$ cat src/rtl/vga_pkg.sv
// vga_pkg
// Shared 640x480@60Hz timing constants for the raster generator and the
// text display that consumes its coordinates.
// Contents:
//   VGA_H_* / VGA_V_*  : active, porch and sync lengths plus line/frame totals
//   VGA_COORD_W        : width of pixel_x / pixel_y (10 bits covers 0..799)
//   VGA_DIV_W          : width of the pixel-tick divider count (PIX_DIV <= 16)
//   VGA_SYNC_POL       : asserted sync level (0 = active-low)
//   in_window()        : half-open range test used by the sync decode
package vga_pkg;

  localparam int VGA_H_ACTIVE = 640;
  localparam int VGA_H_FP     = 16;
  localparam int VGA_H_SYNC   = 96;
  localparam int VGA_H_BP     = 48;
  localparam int VGA_H_TOTAL  = VGA_H_ACTIVE + VGA_H_FP + VGA_H_SYNC + VGA_H_BP;

  localparam int VGA_V_ACTIVE = 480;
  localparam int VGA_V_FP     = 10;
  localparam int VGA_V_SYNC   = 2;
  localparam int VGA_V_BP     = 33;
  localparam int VGA_V_TOTAL  = VGA_V_ACTIVE + VGA_V_FP + VGA_V_SYNC + VGA_V_BP;

  localparam int VGA_COORD_W  = 10;
  localparam int VGA_DIV_W    = 4;
  localparam bit VGA_SYNC_POL = 1'b0;

  // True when lo <= v < hi.
  function automatic logic in_window(input logic [VGA_COORD_W-1:0] v,
                                     input logic [VGA_COORD_W-1:0] lo,
                                     input logic [VGA_COORD_W-1:0] hi);
    return (v >= lo) && (v < hi);
  endfunction

endpackage

$ cat src/rtl/vga_pix_tick_div.sv
// vga_pix_tick_div
// Divides the system clock down to the pixel rate. pix_tick is a one-clk
// pulse once every PIX_DIV clocks; with PIX_DIV = 1 it stays high.
// Ports:
//   clk      : system clock
//   rst      : synchronous active-high reset
//   pix_tick : one-clk pixel-period strobe (low during reset)
module vga_pix_tick_div
  import vga_pkg::*;
#(
  parameter int PIX_DIV = 4
) (
  input  logic clk,
  input  logic rst,
  output logic pix_tick
);

  localparam logic [VGA_DIV_W-1:0] DIV_LAST = VGA_DIV_W'(PIX_DIV - 1);

  logic [VGA_DIV_W-1:0] div_cnt_q;
  logic [VGA_DIV_W-1:0] div_cnt_d;
  logic                 pix_tick_q;

  always_comb begin
    div_cnt_d = (div_cnt_q == DIV_LAST) ? '0 : div_cnt_q + 1'b1;
  end

  // The strobe is registered off the terminal count so it is glitch-free
  // and held low in reset even when PIX_DIV = 1; the first strobe lands
  // PIX_DIV clocks after reset is released.
  always_ff @(posedge clk) begin
    if (rst) begin
      div_cnt_q  <= '0;
      pix_tick_q <= 1'b0;
    end else begin
      div_cnt_q  <= div_cnt_d;
      pix_tick_q <= (div_cnt_q == DIV_LAST);
    end
  end

  assign pix_tick = pix_tick_q;

endmodule

$ cat src/rtl/vga_timing_gen.sv
// vga_timing_gen
// 640x480@60Hz raster timing: pixel coordinates, video_on, line/frame
// strobes and hsync/vsync. Sync is delayed SYNC_DELAY pixel ticks behind
// the coordinates so it lines up with the display's registered RGB.
// Ports:
//   clk         : system clock
//   rst         : synchronous active-high reset
//   pix_tick    : one-clk pulse per pixel period
//   pixel_x/y   : current horizontal / vertical count
//   video_on    : inside the visible area
//   hsync/vsync : sync outputs, asserted level SYNC_POL
//   line_start  : high for the pixel period where pixel_x == 0
//   frame_start : high for the pixel period where pixel_x == 0 and pixel_y == 0
module vga_timing_gen
  import vga_pkg::*;
#(
  parameter int H_ACTIVE   = VGA_H_ACTIVE,
  parameter int H_FP       = VGA_H_FP,
  parameter int H_SYNC     = VGA_H_SYNC,
  parameter int H_BP       = VGA_H_BP,
  parameter int V_ACTIVE   = VGA_V_ACTIVE,
  parameter int V_FP       = VGA_V_FP,
  parameter int V_SYNC     = VGA_V_SYNC,
  parameter int V_BP       = VGA_V_BP,
  parameter bit SYNC_POL   = VGA_SYNC_POL,
  parameter int PIX_DIV    = 4,
  parameter int SYNC_DELAY = 1
) (
  input  logic                   clk,
  input  logic                   rst,
  output logic                   pix_tick,
  output logic [VGA_COORD_W-1:0] pixel_x,
  output logic [VGA_COORD_W-1:0] pixel_y,
  output logic                   video_on,
  output logic                   hsync,
  output logic                   vsync,
  output logic                   line_start,
  output logic                   frame_start
);

  localparam int H_TOTAL = H_ACTIVE + H_FP + H_SYNC + H_BP;
  localparam int V_TOTAL = V_ACTIVE + V_FP + V_SYNC + V_BP;

  localparam logic [VGA_COORD_W-1:0] H_LAST   = VGA_COORD_W'(H_TOTAL - 1);
  localparam logic [VGA_COORD_W-1:0] V_LAST   = VGA_COORD_W'(V_TOTAL - 1);
  localparam logic [VGA_COORD_W-1:0] H_VIS    = VGA_COORD_W'(H_ACTIVE);
  localparam logic [VGA_COORD_W-1:0] V_VIS    = VGA_COORD_W'(V_ACTIVE);
  localparam logic [VGA_COORD_W-1:0] HS_START = VGA_COORD_W'(H_ACTIVE + H_FP);
  localparam logic [VGA_COORD_W-1:0] HS_END   = VGA_COORD_W'(H_ACTIVE + H_FP + H_SYNC);
  localparam logic [VGA_COORD_W-1:0] VS_START = VGA_COORD_W'(V_ACTIVE + V_FP);
  localparam logic [VGA_COORD_W-1:0] VS_END   = VGA_COORD_W'(V_ACTIVE + V_FP + V_SYNC);

  if (PIX_DIV < 1 || PIX_DIV > 16) begin : g_bad_pix_div
    $error("vga_timing_gen: PIX_DIV must be in 1..16");
  end
  if (SYNC_DELAY < 0 || SYNC_DELAY > 3) begin : g_bad_sync_delay
    $error("vga_timing_gen: SYNC_DELAY must be in 0..3");
  end
  if (H_TOTAL > (1 << VGA_COORD_W) || V_TOTAL > (1 << VGA_COORD_W)) begin : g_bad_totals
    $error("vga_timing_gen: line or frame total exceeds coordinate width");
  end

  logic                   pix_tick_w;
  logic [VGA_COORD_W-1:0] h_cnt_q, h_cnt_d;
  logic [VGA_COORD_W-1:0] v_cnt_q, v_cnt_d;
  logic [VGA_COORD_W-1:0] pixel_x_q, pixel_y_q;
  logic                   video_on_q, video_on_d;
  logic                   line_start_q, line_start_d;
  logic                   frame_start_q, frame_start_d;
  logic                   hs_level, vs_level;
  logic [SYNC_DELAY:0]    hs_pipe_q, vs_pipe_q;

  vga_pix_tick_div #(
    .PIX_DIV(PIX_DIV)
  ) u_div (
    .clk     (clk),
    .rst     (rst),
    .pix_tick(pix_tick_w)
  );

  // Decode of the current count and the next count. The frame wrap happens
  // on the same tick as the last line wrap, so there is never a dead pixel.
  always_comb begin
    h_cnt_d       = (h_cnt_q == H_LAST) ? '0 : h_cnt_q + 1'b1;
    v_cnt_d       = v_cnt_q;
    if (h_cnt_q == H_LAST) begin
      v_cnt_d = (v_cnt_q == V_LAST) ? '0 : v_cnt_q + 1'b1;
    end
    video_on_d    = (h_cnt_q < H_VIS) && (v_cnt_q < V_VIS);
    line_start_d  = (h_cnt_q == '0);
    frame_start_d = (h_cnt_q == '0) && (v_cnt_q == '0);
    hs_level      = in_window(h_cnt_q, HS_START, HS_END) ? SYNC_POL : ~SYNC_POL;
    vs_level      = in_window(v_cnt_q, VS_START, VS_END) ? SYNC_POL : ~SYNC_POL;
  end

  // On each pixel tick the output registers take the decode of the count
  // and the count advances. Sync stage 0 is aligned with pixel_x; each
  // further stage adds one pixel of lag, and the last stage drives the pin.
  always_ff @(posedge clk) begin
    if (rst) begin
      h_cnt_q       <= '0;
      v_cnt_q       <= '0;
      pixel_x_q     <= '0;
      pixel_y_q     <= '0;
      video_on_q    <= 1'b0;
      line_start_q  <= 1'b0;
      frame_start_q <= 1'b0;
      hs_pipe_q     <= {(SYNC_DELAY + 1){~SYNC_POL}};
      vs_pipe_q     <= {(SYNC_DELAY + 1){~SYNC_POL}};
    end else if (pix_tick_w) begin
      h_cnt_q       <= h_cnt_d;
      v_cnt_q       <= v_cnt_d;
      pixel_x_q     <= h_cnt_q;
      pixel_y_q     <= v_cnt_q;
      video_on_q    <= video_on_d;
      line_start_q  <= line_start_d;
      frame_start_q <= frame_start_d;
      hs_pipe_q[0]  <= hs_level;
      vs_pipe_q[0]  <= vs_level;
      for (int k = 1; k <= SYNC_DELAY; k++) begin
        hs_pipe_q[k] <= hs_pipe_q[k-1];
        vs_pipe_q[k] <= vs_pipe_q[k-1];
      end
    end
  end

  assign pix_tick    = pix_tick_w;
  assign pixel_x     = pixel_x_q;
  assign pixel_y     = pixel_y_q;
  assign video_on    = video_on_q;
  assign line_start  = line_start_q;
  assign frame_start = frame_start_q;
  assign hsync       = hs_pipe_q[SYNC_DELAY];
  assign vsync       = vs_pipe_q[SYNC_DELAY];

endmodule

$ cat config.mk
export PLATFORM = asap7
export DESIGN_NAME = vga_timing_gen
export DESIGN_NICKNAME = d
export VERILOG_FILES = /design/src/rtl/vga_pkg.sv /design/src/rtl/vga_pix_tick_div.sv /design/src/rtl/vga_timing_gen.sv
export SDC_FILE = /design/constraint.sdc
export NUM_CORES = 1
export LEC_CHECK = 0
export BUFFER_PORTS_ARGS = -buffer_cell BUFx2_ASAP7_75t_R
export CORE_ASPECT_RATIO = 1.1
export CORE_MARGIN = 1.5
export CORE_UTILIZATION = 53
export CORNER = WC
export DETAILED_ROUTE_END_ITERATION = 10
export GPL_TIMING_DRIVEN = 0
export PLACE_DENSITY = 0.77
export RECOVER_POWER = 100
export SYNTH_ARGS = -nofsm -noshare
export SYNTH_HDL_FRONTEND = slang
export SYNTH_SLANG_ARGS = --single-unit
$ cat constraint.sdc
# times in ps, capacitances in fF
create_clock -name clk -period 395 [get_ports clk]
set_input_delay 39.5 -clock clk [delete_from_list [all_inputs] [get_ports clk]]
set_output_delay 39.5 -clock clk [all_outputs]
set_load 1 [all_outputs]
== Yosys cells after proc, flatten, opt, wreduce, memory -nomap -nowiden ==
Index checks and enable logic that the tools add are counted.
Widths: inputs -> output; s select.

* Bits of input ports: 2
* Output and inout bits: 26
* Flip-flop bits (word level): 52
* Logic and storage cells: 35

* Multiplexer cells: 4
* Reductions and logical operators: 8
* Equal/unequal tests: 3
* $lt $le $gt $ge: 6
* $add $sub $neg: 3

{| class="wikitable"
|+ Operator list
! kind !! count
|-
| $add 10x1->10 const B || 2
|-
| $eq 10x10->1 const B || 2
|-
| $logic_not 10->1 || 2
|-
| $lt 10x10->1 const B || 2
|-
| $lt 10x9->1 const B || 2
|-
| $mux 10 || 2
|-
| $ge 10x10->1 const B || 1
|-
| $ge 10x9->1 const B || 1
|-
| $add 4x1->4 const B || 1
|-
| $eq 4x2->1 const B || 1
|-
| $logic_and 1x1->1 || 4
|-
| $mux 1 || 2
|-
| $reduce_and 2->1 || 1
|-
| $reduce_or 2->1 || 1
|}

== Longest topological paths before layout ==
Gate-level depths: netlist of run 1.

* Depth after elaboration: 3
* Depth in mapped cells: 8

== Hierarchy ==
Synthesis of run 1 repeated with hierarchy kept, for this count alone.

* Cell total of the unflattened synthesis: 307
* Area, all modules: 38.564 µm²

{| class="wikitable"
|+ By module, submodules not included
! module !! times used !! area an instance (µm²) !! cells each
|-
| vga_timing_gen || 1 || 35.750 || 288
|-
| vga_pix_tick_div || 1 || 2.814 || 19
|}

== Least setup slack after synthesis of run 1 ==
No wires, ideal clock.

* Path kind: register -> register
* Start point: register h_cnt_q[2]
* End point: register v_cnt_q[5]
* Data arrival time: 420.9 ps
* Path buffers: 3
* Setup slack: -55.8 ps
* Stages on the path, launching flop included: 8
* Clock period less this slack: 450.8 ps
* Cells stage by stage: DFFHQNx1 OR5x1 BUFx6f OR5x1 BUFx6f BUFx12f OR3x1 AOI21x1

* Cells in the longest elaborated chain, start to end: 2

{| class="wikitable"
|+ Ends and longest elaborated chain
! item !! line !! source
|-
| start: declaration || vga_timing_gen.sv:64 || <nowiki>logic [VGA_COORD_W-1:0] h_cnt_q, h_cnt_d;</nowiki>
|-
| start signal: assignment || vga_timing_gen.sv:111 || <nowiki>h_cnt_q <= h_cnt_d;</nowiki>
|-
| $eq 10x10->1 || vga_timing_gen.sv:86 || <nowiki>if (h_cnt_q == H_LAST) begin</nowiki>
|-
| $reduce_and 2->1 (no line) || - ||
|-
| end signal: assignment || vga_timing_gen.sv:112 || <nowiki>v_cnt_q <= v_cnt_d;</nowiki>
|-
| end: declaration || vga_timing_gen.sv:65 || <nowiki>logic [VGA_COORD_W-1:0] v_cnt_q, v_cnt_d;</nowiki>
|}

No other way between the ends.
A chain may end at the register's enable or synchronous reset.

== Worst setup path in the final report of run 1 ==
* Start point: register u_div.pix_tick_q, in the netlist u_div.pix_tick
* End point: register v_cnt_q[7]

* Cells in the longest elaborated chain, start to end: 1

{| class="wikitable"
|+ Ends and longest elaborated chain
! item !! line !! source
|-
| start: declaration || vga_pix_tick_div.sv:22 || <nowiki>logic pix_tick_q;</nowiki>
|-
| start signal: assignment || vga_pix_tick_div.sv:37 || <nowiki>pix_tick_q <= (div_cnt_q == DIV_LAST);</nowiki>
|-
| $reduce_and 2->1 (no line) || - ||
|}

No other way between the ends.

==> flow_summary.toml, run 1 <==
[setup_path]
crit_path_start = "u_div.pix_tick"
critical_path_arrival_ps = 481
ff2ff_setup_slack_ps = -21
setup.worst_path.class = "flop to flop"
cp-end-kind = "flop"
critPathMaxFanout = 8
worst_ep_required_time_ps = 460
crit-reg2reg-capture = "v_cnt_q[7]"
timing.critical_path.from_type = "flop"
r2r_start = "u_div.pix_tick"
ff2ff_path_depth = 6

[timing]
timing.max_slew.rel_slack_pct = 68.5
maxClockFrequency_mhz = 2400
finalWorstPathRequiredPeriod_ps = 416
rsz0062_at_grt = "yes"
fin_crit_sh_pct = 105
fin_skew_ps = 10.2
finalMaxSlewViolations = 0
timing_worst_slew_pin_value_ps = 101
finalSetupViolations = 12
layout_setup_ws_ps = -21.2
final-hold-violation-count = 0
final.setup.tns_ps = -154

[die]
die_width_um = 10.8
die_height_um = 11.6
area_of_the_core_region_um2 = 65.1
io-pin-count = 28
die_area_um2 = 126
initial_standard_cell_utilization_of_the_core_pct = 54.8
num_rows = 31

[final_layout]
final_nets = 330
n_antenna_cell = 0
fin_util_pct = 63.6
layout-drive-gt1-share_pct = 39.0
area_growth_from_synthesis_to_layout_pct = 16.0

[logic_synthesis]
synth_area_leaders = "DFFHQNx1_ASAP7_75t_R, BUFx2_ASAP7_75t_R, NAND2x1_ASAP7_75t_R, OA211x2_ASAP7_75t_R, INVx1_ASAP7_75t_R"
postSynthNetCount = 284
synth_largest_area_cell = "DFFHQNx1_ASAP7_75t_R"
area_share_of_the_leading_cell_type_in_the_synthesized_netlist_pct = 42.5
syn_area_um2 = 35.7
yosys_register_bits = 52
synth-async-reset-ratio_pct = 0
synth.distinct_cells = 27
synthTopCellsByCount = "DFFHQNx1_ASAP7_75t_R, INVx1_ASAP7_75t_R, BUFx2_ASAP7_75t_R"
yosys.cell_count.top_type = "DFFHQNx1_ASAP7_75t_R"
synth.yosys.warnings = 1
post_synth_inst_count = 282
mean_cell_area_of_the_mapped_netlist_um2 = 0.127
postSynth.topFlopCell = "DFFHQNx1_ASAP7_75t_R"
synth-seq-area-share_pct = 42.5

[clock_tree]
total_number_of_clock_tree_sinks = 52
clock_latency_ps = 87
clockBufferDepth = 2
tritoncts = "built"
numCtsBuffers = 5
ctsRootBufferMaster = "BUFx2_ASAP7_75t_R"
h-tree-depth = 2
clk_pin_slew_worst_paths_ps = 68

[hold_path]
min_path_cells = 5
hold_path_class = "input port to flop"
min_from = "rst"
min_to = "pixel_x[9]"

[outcome]
failed_checks = "setup timing"
outcome = "complete, but fails checks"

[grt]
grt_start_max_net_pins = 16
wire_length_of_the_first_global_routing_pass_um = 1040
global_route.overflow_total = 0
overall_track_demand_over_capacity_in_global_routing_pct = 6.32
via_count_of_the_first_global_routing_pass = 2270

[placed_design]
io_buffers = 27
dp.final_hpwl_um = 447
gp_congestion = 0.533

[routing]
routedWlPerCell_um = 1.61
route.detailed.drc = 0
routed-via-count = 2457
drt-total-wl_um = 629
via_per_inst = 6.30
detailedRoute.firstIterationViolations = 49
ant_nets = 0
drt_pre_antenna_iters = 4

[job]
timing.max_cap.violations = 0

[power_and_ir_drop]
p_leak_nw = 597
vdd.ir_drop.worst_mv = 2.32
power.density_cell_area_nw_per_um2 = 5290
total_power_uw = 219
through the flow:
| step | area (um2) | setup slack [ps] | hold slack [ps] | cells |
|---|---|---|---|---|
| 3_3_place_gp | 39.5 | -70.2 | 76.5 | 371 |
| 5_1_grt | 41.4 | -31.5 | 17.4 | 390 |
| 2_1_floorplan | 35.7 | -55.6 | 52.7 | 282 |
| 4_1_cts | 41.7 | -52.6 | 20.6 | 392 |
| 3_5_place_dp | 39.5 | -71.6 | 77.6 | 371 |
| 6_report | 41.4 | -21.2 | 21.3 | 390 |
how the worst max path moves through the flow:
| stage | to | slack (ps) |
|---|---|---|
| 5_1_grt | v_cnt_q[0] | -32 |
| 4_1_cts | v_cnt_q[0] | -53 |
| 3_5_place_dp | v_cnt_q[5] | -72 |
| 3_3_place_gp | v_cnt_q[8] | -70 |
| 2_1_floorplan | v_cnt_q[5] | -56 |
| 6_report | v_cnt_q[7] | -21 |
worst max-delay path, cell delays in order, from the launching register on:
cell and delay, ps:
DFFHQNx1_ASAP7_75t_R 96, OR5x1_ASAP7_75t_R 85, OR5x1_ASAP7_75t_R 80, BUFx6f_ASAP7_75t_R 37, BUFx12f_ASAP7_75t_R 29, OR3x1_ASAP7_75t_R 46
AOI21x1_ASAP7_75t_R 18
cell usage in the layout, fill, tap and decap left out, types with 3 or more instances in the layout:
master,n
OR4x1_ASAP7_75t_R,6
AND5x1_ASAP7_75t_R,3
INVx1_ASAP7_75t_R,41
AO32x1_ASAP7_75t_R,3
AND3x1_ASAP7_75t_R,12
OR3x1_ASAP7_75t_R,18
BUFx2_ASAP7_75t_R,75
BUFx6f_ASAP7_75t_R,3
DFFHQNx1_ASAP7_75t_R,52
AND2x2_ASAP7_75t_R,16
AO21x1_ASAP7_75t_R,8
NOR2x1_ASAP7_75t_R,4
AOI21x1_ASAP7_75t_R,6
AND4x1_ASAP7_75t_R,4
XOR2x2_ASAP7_75t_R,4
OA211x2_ASAP7_75t_R,18
NAND2x1_ASAP7_75t_R,26
OAI21x1_ASAP7_75t_R,10
OR5x1_ASAP7_75t_R,5
cell type report:
class	instances	area, um2
tap	62	1.81
sequential	52	15.2
multi-input combinational	153	15.7
clock buffer	7	1.01
timing repair buffer	41	3.11
buffer	34	2.81
fill	354	23.7
inverter	41	1.79
routing by layer:
metal	GRT usage [%]	vias up	routed length, um
M1	-	1013	-
M2	13.4	1303	239
M3	13.3	119	322
M4	2.30	22	50
M5	1.60	0	16
M6	0	0	0
M7	0	-	0
registers in the layout, indices dropped and copies added, names as in the netlist, 2 cells and up:
name	count
h_cnt_q	10
pixel_x	10
pixel_y	10
v_cnt_q	10
u_div.div_cnt_q	4
hs_pipe_q	2
vs_pipe_q	2
report_power, final:
part	internal (mW)	total, mW	switching [mW]
Clock	0.0385	0.0758	0.0373
Sequential	0.126	0.127	0.00144
Combinational	0.00809	0.0157	0.00720
what timing repair did:
action	in CTS	in global routing
gates cloned	1	0
endpoints found under the setup margin	14	15
pin swaps	1	3
hold buffers	2	0
hold endpoints to repair	1	0
gates resized for setup	5	1
setup buffers	11	1
kinds of logic after synthesis:
group           after synthesis  synth area share, %
xor+xnor                      5                 2.25
buf+inv                      77                 13.5
compound gates               51                 16.9
simple gates                 97                 24.9
flops                        52                 42.5
No activity file was read; power rests on OpenSTA's default activity.
==> inputs of run 2 (changes only) <==
Settings changed: CORE_UTILIZATION 53 to 30, PLACE_DENSITY 0.77 to not set, SETUP_SLACK_MARGIN set to 30.0.
==> flow_summary.toml, run 2 (same netlist as run 1, synthesis figures left out) <==
[outcome]
outcome = "complete, but fails checks"
failed_checks = "setup timing"

[clock_tree]
clockBufferDepth = 2
clock_latency_ps = 86
clk_pin_slew_worst_paths_ps = 45
h-tree-depth = 2
numCtsBuffers = 5
ctsRootBufferMaster = "BUFx4_ASAP7_75t_R"
tritoncts = "built"
total_number_of_clock_tree_sinks = 52

[die]
num_rows = 41
die_width_um = 13.4
initial_standard_cell_utilization_of_the_core_pct = 31.1
io-pin-count = 28
die_area_um2 = 193
area_of_the_core_region_um2 = 115
die_height_um = 14.4

[hold_path]
min_to = "pixel_x[9]"
hold_path_class = "input port to flop"
min_from = "rst"
min_path_cells = 4

[power_and_ir_drop]
total_power_uw = 230
vdd.ir_drop.worst_mv = 1.99
p_leak_nw = 619
power.density_cell_area_nw_per_um2 = 5390

[setup_path]
worst_ep_required_time_ps = 458
crit-reg2reg-capture = "v_cnt_q[0]"
r2r_start = "u_div.pix_tick"
crit_path_start = "u_div.pix_tick"
ff2ff_path_depth = 8
setup.worst_path.class = "flop to flop"
critical_path_arrival_ps = 508
timing.critical_path.from_type = "flop"
cp-end-kind = "flop"
critPathMaxFanout = 7
ff2ff_setup_slack_ps = -50

[timing]
fin_crit_sh_pct = 113
finalMaxSlewViolations = 0
timing_worst_slew_pin_value_ps = 99.3
rsz0062_at_grt = "yes"
timing.max_slew.rel_slack_pct = 69.0
layout_setup_ws_ps = -50.3
maxClockFrequency_mhz = 2250
final-hold-violation-count = 0
fin_skew_ps = 6.30
finalWorstPathRequiredPeriod_ps = 445
finalSetupViolations = 16

[final_layout]
layout.cells.most_common_list = "BUFx2_ASAP7_75t_R, DFFHQNx1_ASAP7_75t_R, INVx1_ASAP7_75t_R"
n_antenna_cell = 0
area_growth_from_synthesis_to_layout_pct = 19.7
instances_no_fill = 414
final_nets = 333
mostFrequentLayoutCell = "BUFx2_ASAP7_75t_R"
layout-drive-gt1-share_pct = 39.8
layout.cell_area.non_filler_um2 = 42.7

[routing]
detailedRoute.firstIterationViolations = 82
ant_nets = 0
route.detailed.drc = 0
routed-via-count = 2505
drt_pre_antenna_iters = 2
routedWlPerCell_um = 1.63
via_per_inst = 6.05
drt-total-wl_um = 675

[grt]
wire_length_of_the_first_global_routing_pass_um = 1080
grt_start_max_net_pins = 17
via_count_of_the_first_global_routing_pass = 2282
global_route.overflow_total = 0
overall_track_demand_over_capacity_in_global_routing_pct = 4.24

[placed_design]
postPlaceCellArea_um2 = 40.1
dp.final_hpwl_um = 480
gp_congestion = 0.552
place_inst = 391
io_buffers = 27

[job]
timing.max_cap.violations = 0
==> run 2: critical path, stage by stage, from the launching register on <==
cell                  delay [ps]
DFFHQNx1_ASAP7_75t_R          88
BUFx6f_ASAP7_75t_R            33
OR5x1_ASAP7_75t_R             64
BUFx6f_ASAP7_75t_R            31
OR5x1_ASAP7_75t_R             75
BUFx6f_ASAP7_75t_R            37
BUFx6f_ASAP7_75t_R            29
OR3x1_ASAP7_75t_R             46
AOI21x1_ASAP7_75t_R           19
==> run 2: metal layers <==
metal / wire (um) / share of wire (%) / track usage [%]
M7: 0 / 0 / 0
M6: 0 / 0 / 0
M5: 16 / 2.4 / 0.998
M4: 43 / 6.4 / 1.37
M3: 333 / 49 / 8.71
M2: 281 / 42 / 9.47
==> run 2: worst max path at each step <==
stage / endpoint / slack [ps] / cells past startpoint
2_1_floorplan: v_cnt_q[5] / -56 / 7
3_3_place_gp: v_cnt_q[8] / -72 / 7
3_5_place_dp: v_cnt_q[5] / -74 / 7
4_1_cts: v_cnt_q[5] / -50 / 8
5_1_grt: v_cnt_q[5] / -59 / 8
6_report: v_cnt_q[0] / -50 / 8
==> run 2: through the flow <==
step           utilization (%)  hold WS (ps)  setup TNS [ps]  worst slack [ps]
6_report                  37.2          11.8            -548             -50.3
3_3_place_gp              34.9          77.4            -613             -71.7
5_1_grt                   37.2          13.9            -738             -59.4
2_1_floorplan                -          52.7            -416             -55.6
3_5_place_dp              34.9          78.2            -640             -74.0
4_1_cts                   36.9          12.6            -537             -49.5
==> run 2: area by class of cell <==
type / count / area [um2]
Timing Repair Buffer: 42 / 3.27
Inverter: 41 / 1.79
Sequential cell: 52 / 15.2
Fill cell: 576 / 72.1
Multi-Input combinational cell: 153 / 15.8
Clock buffer: 7 / 1.15
Clock inverter: 1 / 0.0729
Tap cell: 82 / 2.39
Buffer: 36 / 3.12
==> run 2: power breakdown <==
group / internal [mW] / switching [mW] / total [mW]
combinational: 0.00823 / 0.00740 / 0.0161
sequential: 0.125 / 0.00144 / 0.127
clock: 0.0470 / 0.0400 / 0.0870
total: 0.181 / 0.0488 / 0.230
==> run 2: timing repair <==
item | in CTS | in global routing
gates cloned | 1 | 1
endpoints found under the setup margin | 15 | 25
pin swaps | 0 | 7
setup buffers | 10 | 2
hold buffers | 1 | 0
resized for setup | 4 | 9
endpoints found under the hold margin | 1 | 0
==> inputs of run 3 (changes only) <==
Settings changed: CORE_MARGIN 1.5 to not set, TNS_END_PERCENT set to 50.
==> flow_summary.toml, run 3 (same netlist as run 1, synthesis figures left out) <==
[power_and_ir_drop]
net-switching-power_uw = 50.8
total_power_uw = 233
pwr-share-clk_pct = 38.6
p_leak_nw = 628
power.share.switching_pct = 21.8
seq_power_share_pct = 54.5
share_of_total_power_in_combinational_logic_pct = 6.9
vdd.ir_drop.worst_mv = 1.82
power.density_cell_area_nw_per_um2 = 5380
p_int_uw = 181

[final_layout]
layout-drive-gt1-share_pct = 40.6
final.fill_count = 594
instances_no_fill = 419
mostFrequentLayoutCell = "BUFx2_ASAP7_75t_R"
area_growth_from_synthesis_to_layout_pct = 21.2
n_antenna_cell = 0
layout.cells.most_common_list = "BUFx2_ASAP7_75t_R, DFFHQNx1_ASAP7_75t_R, INVx1_ASAP7_75t_R"
final_nets = 336

[timing]
layout_setup_ws_ps = -50.7
maxClockFrequency_mhz = 2240
finalMaxSlewViolations = 0
rsz0062_at_grt = "yes"
finalWorstPathRequiredPeriod_ps = 446
timing_worst_slew_pin_value_ps = 98.9
timing.max_slew.rel_slack_pct = 69.1
fin_crit_sh_pct = 113
final-hold-violation-count = 0
finalSetupViolations = 14
fin_skew_ps = 8.99

[die]
die_area_um2 = 167
die_width_um = 12.4
die_height_um = 13.4
initial_standard_cell_utilization_of_the_core_pct = 30.4
num_rows = 42
area_of_the_core_region_um2 = 118
io-pin-count = 28

[setup_path]
timing.critical_path.from_type = "flop"
critPathMaxFanout = 6
cp-end-kind = "flop"
setup.worst_path.class = "flop to flop"
worst_ep_required_time_ps = 458
timing.critical_path.cells = "BUFx6f > OR5x1 > BUFx6f > OR5x1 > BUFx6f > BUFx6f > OR3x1 > AOI21x1"
worst_path_dominant_cell_family = "simple AND/OR/NAND/NOR gates"
critical_path_arrival_ps = 509
cpPeakStageDelay_ps = 89
critical-path-slowest-cell = "DFFHQNx1_ASAP7_75t_R"
number_of_buffer_and_inverter_instances_along_the_worst_setup_path = 4
critPathMostFrequentCell = "BUFx6f_ASAP7_75t_R"

[routing]
route.detailed.drc = 0
drt-total-wl_um = 671
ant_nets = 0
routedWlPerCell_um = 1.60
via_per_inst = 5.97
drt_pre_antenna_iters = 4
routed-via-count = 2501
detailedRoute.firstIterationViolations = 92

[grt]
overall_track_demand_over_capacity_in_global_routing_pct = 5.03
wire_length_of_the_first_global_routing_pass_um = 1080
via_count_of_the_first_global_routing_pass = 2290
global_route.overflow_total = 0
grt_start_max_net_pins = 18

[clock_tree]
ctsRootBufferMaster = "BUFx4_ASAP7_75t_R"
clock_latency_ps = 88
h-tree-depth = 2
clk_pin_slew_worst_paths_ps = 50
tritoncts = "built"
numCtsBuffers = 5
total_number_of_clock_tree_sinks = 52
clockBufferDepth = 2

[placed_design]
io_buffers = 27
gp_congestion = 0.544
dp.final_hpwl_um = 465
place_inst = 393

[hold_path]
hold_path_class = "input port to flop"

[job]
timing.max_cap.violations = 0

[outcome]
outcome = "complete, but fails checks"
failed_checks = "setup timing"
run 3: cell count changes in the layout (fill, tap and decap cells not counted), sizes merged:
cell     delta
BUF         +3
CKINVDC     +1
INV         -1
run 3: repair_timing:
item                       4_1_cts  5_1_grt
pin swaps                        1        8
hold buffers                     1        0
setup buffers                   11        5
gates resized for setup          5        7
hold endpoints to repair         1        0
setup endpoints to repair       15       31
gates cloned                     1        0
run 3: final timing paths:
path / from / endpoint / depth (start not counted) / slack, ps
setup / recovery: u_div.pix_tick / v_cnt_q[0] / 8 / -51
hold / removal: rst / pixel_x[9] / 4 / 9
setup reg to reg: u_div.pix_tick / v_cnt_q[0] / 8 / -51
hold reg to reg: pixel_x[9] / pixel_x[9] / 1 / 76
run 3: power groups by stage:
| stage | sequential, mW | combinational (mW) | clock (mW) |
|---|---|---|---|
| after floorplan | 0.132 | 0.0117 | 0 |
| after global placement | 0.133 | 0.0155 | 0 |
| after detailed placement | 0.133 | 0.0155 | 0 |
| after CTS | 0.127 | 0.0162 | 0.0910 |
| after global routing | 0.127 | 0.0171 | 0.0949 |
| final | 0.127 | 0.0161 | 0.0897 |
run 3: cell type report:
cell class | instances | area, um2 | share of cell area (%)
plain buffers | 36 | 3.19 | 7.38
clock buffers | 7 | 1.15 | 2.66
clock inverters | 1 | 0.321 | 0.741
inverters | 41 | 1.81 | 4.18
multi-input cells | 153 | 15.7 | 36.3
flip-flops and latches | 52 | 15.2 | 35.0
well taps | 84 | 2.45 | 5.66
repair buffers | 45 | 3.48 | 8.05
run 3: per-layer routing:
metal  part of all wire [%]  wire (um)  vias up  global-route usage [%]
M1                        -          -     1026                       -
M2                       39        263     1353                    10.9
M3                       52        350       94                    10.7
M4                      5.8         39       28                    1.41
M5                      2.7         18        0                    1.24
M6                        0          0        0                       0
M7                        0          0        -                       0
run 3: stage by stage:
step | util (%) | TNS, ps | setup slack [ps] | instance area (um2) | hold slack [ps]
after floorplan | - | -416 | -55.6 | 35.7 | 52.7
after global placement | 34.1 | -599 | -70.5 | 40.1 | 77.6
after detailed placement | 34.1 | -603 | -70.8 | 40.1 | 77.1
after CTS | 36.4 | -510 | -48.8 | 42.7 | 11.0
after global routing | 36.8 | -707 | -61.7 | 43.3 | 9.07
final | 36.8 | -543 | -50.7 | 43.3 | 8.81
run 3: worst register-to-register path: stages (launching register included):
cell	delay, ps
DFFHQNx1_ASAP7_75t_R	89
BUFx6f_ASAP7_75t_R	33
OR5x1_ASAP7_75t_R	64
BUFx6f_ASAP7_75t_R	31
OR5x1_ASAP7_75t_R	75
BUFx6f_ASAP7_75t_R	37
BUFx6f_ASAP7_75t_R	29
OR3x1_ASAP7_75t_R	46
AOI21x1_ASAP7_75t_R	18
